$ cat src/rtl/sprite_compositor_if.sv
// Pixel-side bundle for sprite_compositor: per-pixel layer data, frame/fade/blink controls,
// and the registered RGB plus fade status returned toward the DAC.
interface sprite_compositor_if #(
    parameter int unsigned NUM_LAYERS = 4
);
    logic                       frame_start;
    logic                       vid_on;
    logic [9:0]                 DrawX;
    logic [9:0]                 DrawY;
    logic [NUM_LAYERS-1:0]      layer_hit;
    logic [24*NUM_LAYERS-1:0]   layer_rgb;
    logic [23:0]                ground_rgb;
    logic [23:0]                sky_rgb;
    logic [NUM_LAYERS-1:0]      blink_req;
    logic                       fade_start;
    logic [7:0]                 Red;
    logic [7:0]                 Green;
    logic [7:0]                 Blue;
    logic                       fade_busy;
    logic                       fade_dark;

    modport master (
        output frame_start, vid_on, DrawX, DrawY, layer_hit, layer_rgb,
        output ground_rgb, sky_rgb, blink_req, fade_start,
        input  Red, Green, Blue, fade_busy, fade_dark
    );

    modport slave (
        input  frame_start, vid_on, DrawX, DrawY, layer_hit, layer_rgb,
        input  ground_rgb, sky_rgb, blink_req, fade_start,
        output Red, Green, Blue, fade_busy, fade_dark
    );
endinterface

$ cat src/rtl/sprite_compositor.sv
// Two-stage priority compositor: stage 1 captures the pixel inputs, stage 2 picks a colour
// (layers, ground, sky) and applies per-layer blink hiding and the frame-stepped fade.
module sprite_compositor #(
    parameter int unsigned NUM_LAYERS   = 4,
    parameter logic [9:0]  GROUND_Y     = 10'd416,
    parameter logic [23:0] KEY_RGB      = 24'hFF00FF,
    parameter int unsigned BLINK_FRAMES = 8
) (
    input  logic              Clk,
    input  logic              Reset,
    sprite_compositor_if.slave bus
);

    typedef enum logic [1:0] {StRun, StDarken, StDark, StBrighten} fade_state_e;

    // Stage 1 registers
    logic                     vid_q, vid_d;
    logic                     below_q, below_d;
    logic [NUM_LAYERS-1:0]    hit_q, hit_d;
    logic [24*NUM_LAYERS-1:0] rgb_q, rgb_d;
    logic [23:0]              ground_q, ground_d;
    logic [23:0]              sky_q, sky_d;

    // Stage 2 registers
    logic [7:0] red_q, red_d;
    logic [7:0] green_q, green_d;
    logic [7:0] blue_q, blue_d;

    logic [NUM_LAYERS-1:0][7:0] blink_cnt_q, blink_cnt_d;

    fade_state_e state_q, state_d;
    logic [2:0]  level_q, level_d;
    logic        busy_q, busy_d;
    logic        dark_q, dark_d;

    logic        unused_drawx;
    logic [23:0] sel_rgb;

    assign unused_drawx = ^bus.DrawX;

    always_comb begin
        vid_d    = bus.vid_on;
        below_d  = (bus.DrawY >= GROUND_Y);
        hit_d    = bus.layer_hit;
        rgb_d    = bus.layer_rgb;
        ground_d = bus.ground_rgb;
        sky_d    = bus.sky_rgb;
    end

    // A request outranks a coincident frame_start so a retrigger always lands on a full count.
    always_comb begin
        blink_cnt_d = blink_cnt_q;
        for (int i = 0; i < int'(NUM_LAYERS); i++) begin
            if (bus.blink_req[i]) begin
                blink_cnt_d[i] = 8'(BLINK_FRAMES);
            end else if (bus.frame_start && (blink_cnt_q[i] != 8'd0)) begin
                blink_cnt_d[i] = blink_cnt_q[i] - 8'd1;
            end
        end
    end

    // Scan from lowest priority upward so the lowest eligible index is the last to assign.
    always_comb begin
        sel_rgb = below_q ? ground_q : sky_q;
        for (int i = int'(NUM_LAYERS) - 1; i >= 0; i--) begin
            if (hit_q[i] && (rgb_q[24*i +: 24] != KEY_RGB) && !blink_cnt_q[i][0]) begin
                sel_rgb = rgb_q[24*i +: 24];
            end
        end
    end

    always_comb begin
        red_d   = 8'd0;
        green_d = 8'd0;
        blue_d  = 8'd0;
        if (vid_q && (level_q < 3'd4)) begin
            red_d   = sel_rgb[23:16] >> level_q;
            green_d = sel_rgb[15:8]  >> level_q;
            blue_d  = sel_rgb[7:0]   >> level_q;
        end
    end

    always_ff @(posedge Clk or posedge Reset) begin
        if (Reset) begin
            vid_q       <= 1'b0;
            below_q     <= 1'b0;
            hit_q       <= '0;
            rgb_q       <= '0;
            ground_q    <= '0;
            sky_q       <= '0;
            red_q       <= '0;
            green_q     <= '0;
            blue_q      <= '0;
            blink_cnt_q <= '0;
        end else begin
            vid_q       <= vid_d;
            below_q     <= below_d;
            hit_q       <= hit_d;
            rgb_q       <= rgb_d;
            ground_q    <= ground_d;
            sky_q       <= sky_d;
            red_q       <= red_d;
            green_q     <= green_d;
            blue_q      <= blue_d;
            blink_cnt_q <= blink_cnt_d;
        end
    end

    // Fade sequencer: state register
    always_ff @(posedge Clk or posedge Reset) begin
        if (Reset) begin
            state_q <= StRun;
            level_q <= 3'd0;
            busy_q  <= 1'b0;
            dark_q  <= 1'b0;
        end else begin
            state_q <= state_d;
            level_q <= level_d;
            busy_q  <= busy_d;
            dark_q  <= dark_d;
        end
    end

    // Fade sequencer: next state
    always_comb begin
        state_d = state_q;
        level_d = level_q;
        unique case (state_q)
            StRun: begin
                level_d = 3'd0;
                if (bus.fade_start) state_d = StDarken;
            end
            StDarken: begin
                if (bus.frame_start) begin
                    level_d = level_q + 3'd1;
                    if (level_q == 3'd3) state_d = StDark;
                end
            end
            StDark: begin
                level_d = 3'd4;
                if (bus.fade_start) state_d = StBrighten;
            end
            StBrighten: begin
                if (bus.frame_start) begin
                    level_d = level_q - 3'd1;
                    if (level_q == 3'd1) state_d = StRun;
                end
            end
            default: begin
                state_d = StRun;
                level_d = 3'd0;
            end
        endcase
    end

    // Fade sequencer: status decoded from the next state so flags move with the state edge
    always_comb begin
        busy_d = (state_d == StDarken) || (state_d == StBrighten);
        dark_d = (state_d == StDark);
    end

    assign bus.Red       = red_q;
    assign bus.Green     = green_q;
    assign bus.Blue      = blue_q;
    assign bus.fade_busy = busy_q;
    assign bus.fade_dark = dark_q;

endmodule

$ cat src/flat_wrapper.sv
// flat-port wrapper written by rule: the top's interface ports become plain ports
module sprite_compositor_flat 
#(
    parameter int unsigned NUM_LAYERS   = 4,
    parameter logic [9:0]  GROUND_Y     = 10'd416,
    parameter logic [23:0] KEY_RGB      = 24'hFF00FF,
    parameter int unsigned BLINK_FRAMES = 8
)
  (Clk, Reset, bus_frame_start, bus_vid_on, bus_DrawX, bus_DrawY, bus_layer_hit, bus_layer_rgb, bus_ground_rgb, bus_sky_rgb, bus_blink_req, bus_fade_start, bus_Red, bus_Green, bus_Blue, bus_fade_busy, bus_fade_dark);
  sprite_compositor_if #(.NUM_LAYERS(NUM_LAYERS)) bus_i ();
  input  logic Clk;
  input  logic Reset;
  input wire logic [$bits(bus_i.frame_start)-1:0] bus_frame_start;
  input wire logic [$bits(bus_i.vid_on)-1:0] bus_vid_on;
  input wire logic [$bits(bus_i.DrawX)-1:0] bus_DrawX;
  input wire logic [$bits(bus_i.DrawY)-1:0] bus_DrawY;
  input wire logic [$bits(bus_i.layer_hit)-1:0] bus_layer_hit;
  input wire logic [$bits(bus_i.layer_rgb)-1:0] bus_layer_rgb;
  input wire logic [$bits(bus_i.ground_rgb)-1:0] bus_ground_rgb;
  input wire logic [$bits(bus_i.sky_rgb)-1:0] bus_sky_rgb;
  input wire logic [$bits(bus_i.blink_req)-1:0] bus_blink_req;
  input wire logic [$bits(bus_i.fade_start)-1:0] bus_fade_start;
  output wire logic [$bits(bus_i.Red)-1:0] bus_Red;
  output wire logic [$bits(bus_i.Green)-1:0] bus_Green;
  output wire logic [$bits(bus_i.Blue)-1:0] bus_Blue;
  output wire logic [$bits(bus_i.fade_busy)-1:0] bus_fade_busy;
  output wire logic [$bits(bus_i.fade_dark)-1:0] bus_fade_dark;
  assign bus_i.frame_start = bus_frame_start;
  assign bus_i.vid_on = bus_vid_on;
  assign bus_i.DrawX = bus_DrawX;
  assign bus_i.DrawY = bus_DrawY;
  assign bus_i.layer_hit = bus_layer_hit;
  assign bus_i.layer_rgb = bus_layer_rgb;
  assign bus_i.ground_rgb = bus_ground_rgb;
  assign bus_i.sky_rgb = bus_sky_rgb;
  assign bus_i.blink_req = bus_blink_req;
  assign bus_i.fade_start = bus_fade_start;
  assign bus_Red = bus_i.Red;
  assign bus_Green = bus_i.Green;
  assign bus_Blue = bus_i.Blue;
  assign bus_fade_busy = bus_i.fade_busy;
  assign bus_fade_dark = bus_i.fade_dark;
  sprite_compositor #(.NUM_LAYERS(NUM_LAYERS), .GROUND_Y(GROUND_Y), .KEY_RGB(KEY_RGB), .BLINK_FRAMES(BLINK_FRAMES)) u_core (.Clk(Clk), .Reset(Reset), .bus(bus_i));
endmodule
$ cat config.mk
export PLATFORM = asap7
export DESIGN_NAME = sprite_compositor_flat
export DESIGN_NICKNAME = d
export VERILOG_FILES = /design/src/rtl/sprite_compositor_if.sv /design/src/rtl/sprite_compositor.sv /design/src/flat_wrapper.sv
export SDC_FILE = /design/constraint.sdc
export NUM_CORES = 1
export LEC_CHECK = 0
export ABC_AREA = 1
export BUFFER_PORTS_ARGS = -buffer_cell BUFx4_ASAP7_75t_R
export CORE_ASPECT_RATIO = 1.75
export CORE_MARGIN = 1
export CORE_UTILIZATION = 35
export CORNER = BC
export CTS_CLUSTER_SIZE = 14
export DETAILED_ROUTE_END_ITERATION = 12
export GPL_ROUTABILITY_DRIVEN = 0
export SYNTH_ARGS = -nofsm -noshare
export SYNTH_HDL_FRONTEND = slang
export SYNTH_SLANG_ARGS = --single-unit
$ cat constraint.sdc
# times in ps, capacitances in fF
create_clock -name Clk -period 1620 [get_ports Clk]
set_input_delay 486 -clock Clk [delete_from_list [all_inputs] [get_ports Clk]]
set_output_delay 486 -clock Clk [all_outputs]
set_load 0.5 [all_outputs]
Word-level counts from Yosys, hierarchy flattened
Index checks and enable logic that the tools add are counted.

cells by class
  add/subtract/negate cells = 6
  magnitude comparators = 2
  equal/unequal tests = 14
  shift-type cells = 3
  mux-type cells = 26
  reduce and logical (&&, ||, !) cells = 28

operators by type and width
  kind                    number
  $mux W24                5
  $ne A24 B24 Y1 const B  4
  $mux W8                 11
  $reduce_bool A8 Y1      4
  $sub A8 B1 Y8 const B   4
  $shr A8 B3 Y8           3
  $logic_and A1 B1 Y1     13
  $mux W2                 6
  $pmux W3 S4             1
  $ge A10 B9 Y1 const B   1
  $eq A2 B2 Y1 const B    4
  $pmux W2 S4             1
  $reduce_bool A2 Y1      4
  $mux W3                 2
  $eq A2 B1 Y1 const B    2
  $logic_not A1 Y1        4
  $ne A2 B2 Y1 const B    2
  $add A3 B1 Y3 const B   1
  $eq A3 B1 Y1 const B    1
  $eq A3 B2 Y1 const B    1
  $lt A3 B3 Y1 const B    1
  $sub A3 B1 Y3 const B   1
  $logic_not A2 Y1        1
  $reduce_and A2 Y1       1
  $logic_or A1 B1 Y1      1

storage, ports and cells
  flip-flop bits (word level) = 213
  input port bits = 177
  output and inout port bits = 26
  logic and storage cells = 96

Depth between registers and ports, before layout
Gate-level depths: netlist (run 1).

  depth in word-level cells = 9
  gate-level depth with buffers = 13

Worst setup path after synthesis (run 1)
No wires, ideal clock.

  path kind = input to register
  from = input bus_frame_start
  to = register u_core.dark_q, in the netlist u_core.bus.fade_dark
  arrival = 598.2 ps
  data required time = 1,614.8 ps
  slack = 1,016.6 ps
  cell stages on the path = 6
  path buffers = 2
  path through = BUFx2 INVx1 OR4x1 OA211x2 BUFx2 AND4x1

on the way
  cells in the longest elaborated chain, start to end = 3
  elaborated cells between the ends (all ways) = 4
  classes of those cells = eq/ne (1); mux (3)

ends and longest elaborated chain
  element                     line                                                RTL
  from (decl)                 flat_wrapper.sv:13                                  input wire logic [$bits(bus_i.frame_start)-1:0] bus_frame_start;
  $mux W2 (on tied branches)  sprite_compositor.sv:144, sprite_compositor.sv:134
  $pmux W2 S4 (*)             sprite_compositor.sv:128                            unique case (state_q)
  net u_core.state_d[1]       sprite_compositor.sv:31                             fade_state_e state_q, state_d;
  $eq A2 B2 Y1 (*)            sprite_compositor.sv:159                            dark_d = (state_d == StDark);
  net u_core.dark_d           sprite_compositor.sv:34                             logic dark_q, dark_d;
  to (signal assigned)        sprite_compositor.sv:120                            dark_q <= dark_d;
  to (decl)                   sprite_compositor.sv:34

Mark *: on every way through the listed nets, which the timed path passes. The rest lies on a longest branch.
A chain may end at the register's enable or synchronous reset.

==> results.cfg, run 1 <==
[finish]
antenna-diode-count = 0
design_area_um2 = 178.6
final_cell_mix = DFFASRHQNx1 (212), TIEHIx1 (212), BUFx4 (187)
final_nets = 1414
multi_input_area_um2 = 53.26
area_growth_pct = 25.81
seqCellArea_um2 = 80.37
drive_gt1_share_pct = 28.05
nFillCells = 2021

[setup_path]
regToRegEndpoint = u_core.bus.Green[3]
crit_type = input port to async pin
worst_setup_path_end_kind = async pin
crit_start = Reset
start_kind = input port
reg2reg_from = u_core.rgb_q[72]
reg2reg_depth = 12
r2r_slack_ps = 1329
path_max_fanout = 103
crit_arrival_ps = 779
crit_required_ps = 1700

[clocking]
cts.sinks = 212
hold_buffers = 0
path_clk_slew_ps = 10
clock-root-buffer = BUFx8
cts_tree = built
cts.path.max_buffers = 3
ctsResizeCount = 0
cts-buffers-inserted = 19
cts_htree_levels = 1
worstSkewPairLatency_ps = 66
cts.repair_timing.setup_buffer_count = 0

[timing]
fin_worst_skew_ps = 6.343
setup_violations = 0
rsz0062_at_grt = false
report.final.hold_viol_count = 0
layout_setup_ws_ps = 920.9
relSlewSlack_pct = -8.405
clock.fmax_mhz = 1430
tns_ps = 0
finalCriticalPeriod_ps = 699.1
finalMaxSlewViolations = 38
holdWs_ps = 38.56
tightest_slew_ps = 346.9
fin_crit_sh_pct = 43.15

[outcome]
status = complete, but fails checks
violations = slew limit

[detailed_routing]
wl_mm = 2.863
first_iter_violations = 197
drc = 0
ant_nets = 0
routedWlPerCell_um = 1.998
viasPerCell = 6.020
dr.pass1.iters = 4
vias = 8626

[placed_design]
numPortBuffers = 187
hpwl_mm = 2.326
placed_cell_area_um2 = 172.5
dp_slack_ps = 903.3

[pwr]
ir_worst_vdd_mv = 0.9721
p_per_area_nw_per_um2 = 3065
power_leakage_nw = 80.45
finalPower_mw = 0.5474

[worst_hold_path]
hp-start = u_core.blink_cnt_q[11]
hold_depth = 1
min_path_type = register to register
hold_end = u_core.blink_cnt_q[11]

[yosys]
synthCells = 848
postSynthAreaPerCell_um2 = 0.1674
yosysSeqAreaShare_pct = 56.61
netlist_area_um2 = 142.0
ys_ff_latch = 212
synth_top_flop_cell = DFFASRHQNx1
synthArstFlopShare_pct = 100.0
yosysUniqueCellTypes = 35
yosysWarnings = 1

[floorplan]
start_util_pct = 35.36
core_region_area_um2 = 401.5
die_width_um = 17.22
dieArea_um2 = 493.3
num_io_pins = 203
rows = 98
die_height_um = 28.64

[grt]
track_usage_pct = 7.193
grt_pass1_wl_mm = 4.548
first_global_vias = 8463
overflow = 0
grt_start_max_net_pins = 104

[job]
maxCapViolations = 0
-- Yosys cell counts, types with 4 or more instances --
cell type | count | area share (%)
AND2x2 | 39 | 2.4
NAND3x1 | 8 | 0.90
AND4x1 | 8 | 0.58
NOR2x1 | 69 | 4.3
BUFx6f | 10 | 1.0
OA211x2 | 10 | 0.82
BUFx12f | 4 | 0.74
AO32x1 | 4 | 0.33
OA21x2 | 20 | 1.4
AOI21x1 | 115 | 9.4
OR2x2 | 39 | 2.4
OAI21x1 | 70 | 5.8
NAND2x2 | 9 | 0.92
OR4x1 | 9 | 0.65
NAND2x1 | 44 | 2.7
AND3x1 | 16 | 0.99
INVx1 | 83 | 2.6
XOR2x2 | 6 | 0.68
DFFASRHQNx1 | 212 | 57
BUFx2 | 11 | 0.56
AO21x1 | 34 | 2.1
BUFx3 | 10 | 0.62
-- area by class of cell --
class	count	area share [%]
Timing Repair Buffer	193	11.11
Clock inverter	2	0.2612
Sequential cell	212	45.00
Multi-Input combinational cell	511	29.82
Inverter	88	2.253
Tie cell	212	5.192
Tap cell	196	3.200
Clock buffer	19	3.167
-- layer usage --
metal	GRT usage, %	wire [um]	up-vias
M6	0	0	0
M1	-	-	3329
M5	2.373	126	0
M3	14.97	1469	391
M7	0	0	-
M2	15.36	1017	4816
M4	2.546	250	90
-- worst max-delay path: stages --
cell and delay (ps):
BUFx4 17, INVx3 35, BUFx6f 36, BUFx3 64
-- logic make-up (layout without fill, tap and decap cells) --
family	count (synthesis)	count (layout)	share of synthesized area [%]
buffers and inverters	124	302	5.844
AO/OA/AOI/OAI	259	259	20.61
XOR/XNOR	6	6	0.6778
flip-flops	212	212	56.61
other	1	212	0.03081
AND/OR/NAND/NOR	246	246	16.23
-- state kept, by name (all words and copies together), names as in the netlist --
name / cells
u_core.bus.Green: 8
u_core.bus.Red: 8
u_core.below_q: 1
u_core.level_q: 3
u_core.blink_cnt_q: 32
u_core.ground_q: 24
u_core.sky_q: 24
u_core.vid_q: 1
u_core.bus.Blue: 8
u_core.rgb_q: 96
u_core.hit_q: 4
u_core.state_q: 2
u_core.bus.fade_dark: 1
-- power breakdown --
part	switching, mW	internal (mW)
Combinational	0.0947	0.0786
Clock	0.0736	0.0999
Sequential	0.0181	0.182
Total	0.186	0.361
-- metrics by stage --
step           util, %  cells
2_1_floorplan        -   1059
3_3_place_gp     42.89   1411
3_5_place_dp     42.96   1412
4_1_cts          44.48   1433
5_1_grt          44.48   1433
6_report         44.48   1433
-- how the worst max path moves through the flow --
stage                       end  slack [ps]  cells past startpoint
2_1_floorplan    u_core.below_q         732                      1
3_3_place_gp   u_core.rgb_q[94]         902                      4
3_5_place_dp   u_core.rgb_q[94]         903                      4
4_1_cts           bus_fade_busy         959                      2
5_1_grt        u_core.rgb_q[90]         916                      4
6_report       u_core.rgb_q[90]         921                      4
No activity file was read; power rests on OpenSTA's default activity.
==> run 2, diff against run 1 <==
ABC_AREA = 0   (was 1)
clock period = 570 ps   (was 1620 ps; I/O delays follow)
==> run 2 against run 1 <==
Net effect: the flow now finishes without violations; design area down 4.5%; setup slack lost 700 ps; non-clock buffer count decreased by 2.
==> results.cfg, run 2 <==
[setup_path]
crit_start = u_core.rgb_q[0]
worst_setup_path_end_kind = register
critPathSlowestCell = OAI21x1
reg2reg_from = u_core.rgb_q[0]
crit_arrival_ps = 399
worstPathCellList = OR4x1 > OR5x1 > OR3x2 > OAI21x1 > NAND2x2 > OA211x2 > AOI22x1 > AO32x2
slowest_delay_ps = 73
crit_required_ps = 620
path_max_fanout = 26
start_kind = register
crit_type = register to register

[grt]
first_global_vias = 8207
grt_start_max_net_pins = 89
track_usage_pct = 7.857
grt_pass1_wl_mm = 4.533
overflow = 0

[finish]
drive_gt1_share_pct = 33.42
antenna-diode-count = 0
fin_util_pct = 45.26
area_growth_pct = 28.29
final_nets = 1300
design_area_um2 = 170.5
regMostFlops = u_core.rgb_q
reg_top3 = u_core.rgb_q (96), u_core.blink_cnt_q (32)
final_cell_mix = DFFASRHQNx1 (212), TIEHIx1 (212), BUFx4 (187)
nFillCells = 1818
largest_reg_flops = 96

[yosys]
netlist_area_um2 = 132.9
yosys.area.top_type = DFFASRHQNx1
yosysSeqAreaShare_pct = 60.47
yosysMostFrequentCell = DFFASRHQNx1
yosysUniqueCellTypes = 41
synth_top_area_share_pct = 60.47
synth_common_cells = DFFASRHQNx1 (212), INVx1 (76), AND2x2 (41)
synthCells = 734
postSynthAreaPerCell_um2 = 0.1811
ys_ff_latch = 212
yosysWarnings = 1
synthArstFlopShare_pct = 100.0
synth.area.top_cells = DFFASRHQNx1 (60%), AO221x1 (3.3%), OA211x2 (2.7%)
synth_top_flop_cell = DFFASRHQNx1

[floorplan]
start_util_pct = 35.27
core_region_area_um2 = 376.7
num_io_pins = 203
die_height_um = 27.78
rows = 95
dieArea_um2 = 464.7
die_width_um = 16.73

[detailed_routing]
viasPerCell = 6.382
drc = 0
wl_mm = 3.005
ant_nets = 0
first_iter_violations = 191
routedWlPerCell_um = 2.290
vias = 8373
dr.pass1.iters = 4

[placed_design]
hpwl_mm = 2.421
placed_cell_area_um2 = 164.5
numPortBuffers = 187
dp_slack_ps = 202.1

[timing]
report.final.hold_viol_count = 0
layout_setup_ws_ps = 220.4
fin_worst_skew_ps = 5.498
tns_ps = 0
clock.fmax_mhz = 2860
finalCriticalPeriod_ps = 349.6
tightest_slew_ps = 235.9
relSlewSlack_pct = 26.30
finalMaxSlewViolations = 0
setup_violations = 0
fin_crit_sh_pct = 61.34
rsz0062_at_grt = false

[worst_hold_path]
hp-start = u_core.blink_cnt_q[23]
min_path_type = register to register

[clocking]
path_clk_slew_ps = 10
ctsResizeCount = 0
cts-buffers-inserted = 19
hold_buffers = 0
cts_htree_levels = 1
cts.sinks = 212
cts.path.max_buffers = 3
cts_tree = built
worstSkewPairLatency_ps = 65
clock-root-buffer = BUFx8
cts.repair_timing.setup_buffer_count = 0

[job]
maxCapViolations = 0

[pwr]
p_per_area_nw_per_um2 = 8846
power_leakage_nw = 76.04
ir_worst_vdd_mv = 3.974

[outcome]
status = finished, final reports clean
==> run 2: cell count changes after synthesis, moves of 13 or more <==
cell,delta
OAI21x1,-57
XNOR2x2,+17
AO221x1,+29
AO21x1,-17
NOR2x1,-43
AOI21x1,-95
OA211x2,+21
NAND2x1,-16
BUFx2,+13
==> run 2: final timing paths <==
| check | end | slack, ps | cells past startpoint |
|---|---|---|---|
| max reg2reg | u_core.bus.Blue[5] | 220 | 8 |
| max | u_core.bus.Blue[5] | 220 | 8 |
| max in group asynchronous | u_core.ground_q[20] | 339 | 3 |
| min in group asynchronous | u_core.rgb_q[35] | 120 | 2 |
| min reg2reg | u_core.blink_cnt_q[23] | 40 | 1 |
| min | u_core.blink_cnt_q[23] | 40 | 1 |
==> run 2: layout make-up <==
| class | count | area (um2) | area share, % |
|---|---|---|---|
| clock buffers | 19 | 5.657 | 3.318 |
| clock inverters | 1 | 0.3208 | 0.1881 |
| inverters | 76 | 3.368 | 1.975 |
| multi-input cells | 411 | 46.31 | 27.16 |
| flip-flops and latches | 212 | 80.37 | 47.14 |
| well taps | 190 | 5.540 | 3.250 |
| tie cells | 212 | 9.273 | 5.439 |
| repair buffers | 191 | 19.67 | 11.54 |
==> run 2: critical path: cells and delay by family, from the launching register on <==
kind / cells / cell delay (ps)
AOI/OAI and AO/OA: 4 / 151
DFF: 1 / 47
and+or+nand+nor: 4 / 130
==> run 2: layer usage <==
metal / vias up / track usage [%] / wire length [um]
M7: - / 0 / 0
M6: 0 / 0 / 0
M5: 0 / 2.803 / 160
M4: 103 / 2.741 / 270
M3: 423 / 17.81 / 1619
M2: 4728 / 14.81 / 954
M1: 3119 / - / -
==> run 2: report_power, final <==
group	switching (mW)	internal (mW)
combinational	0.193	0.250
clock	0.203	0.281
sequential	0.0628	0.518
total	0.459	1.05
==> run 2: logic make-up (layout without fill, tap and decap cells) <==
group,Yosys count,in the layout,share of synthesized area (%)
flops,212,212,60.47
compound gates,189,189,18.42
simple gates,203,203,14.13
xor+xnor,19,19,2.293
buf+inv,110,287,4.652
other cells,1,212,0.03291
==> run 2: through the flow <==
step / hold slack [ps] / power (mW) / cells
after floorplan: 38.03 / 0.9147 / 945
after global placement: 39.57 / 1.030 / 1291
after detailed placement: 39.78 / 1.034 / 1292
after CTS: 40.35 / 1.520 / 1312
after global routing: 41.43 / 1.560 / 1312
final: 39.76 / 1.508 / 1312
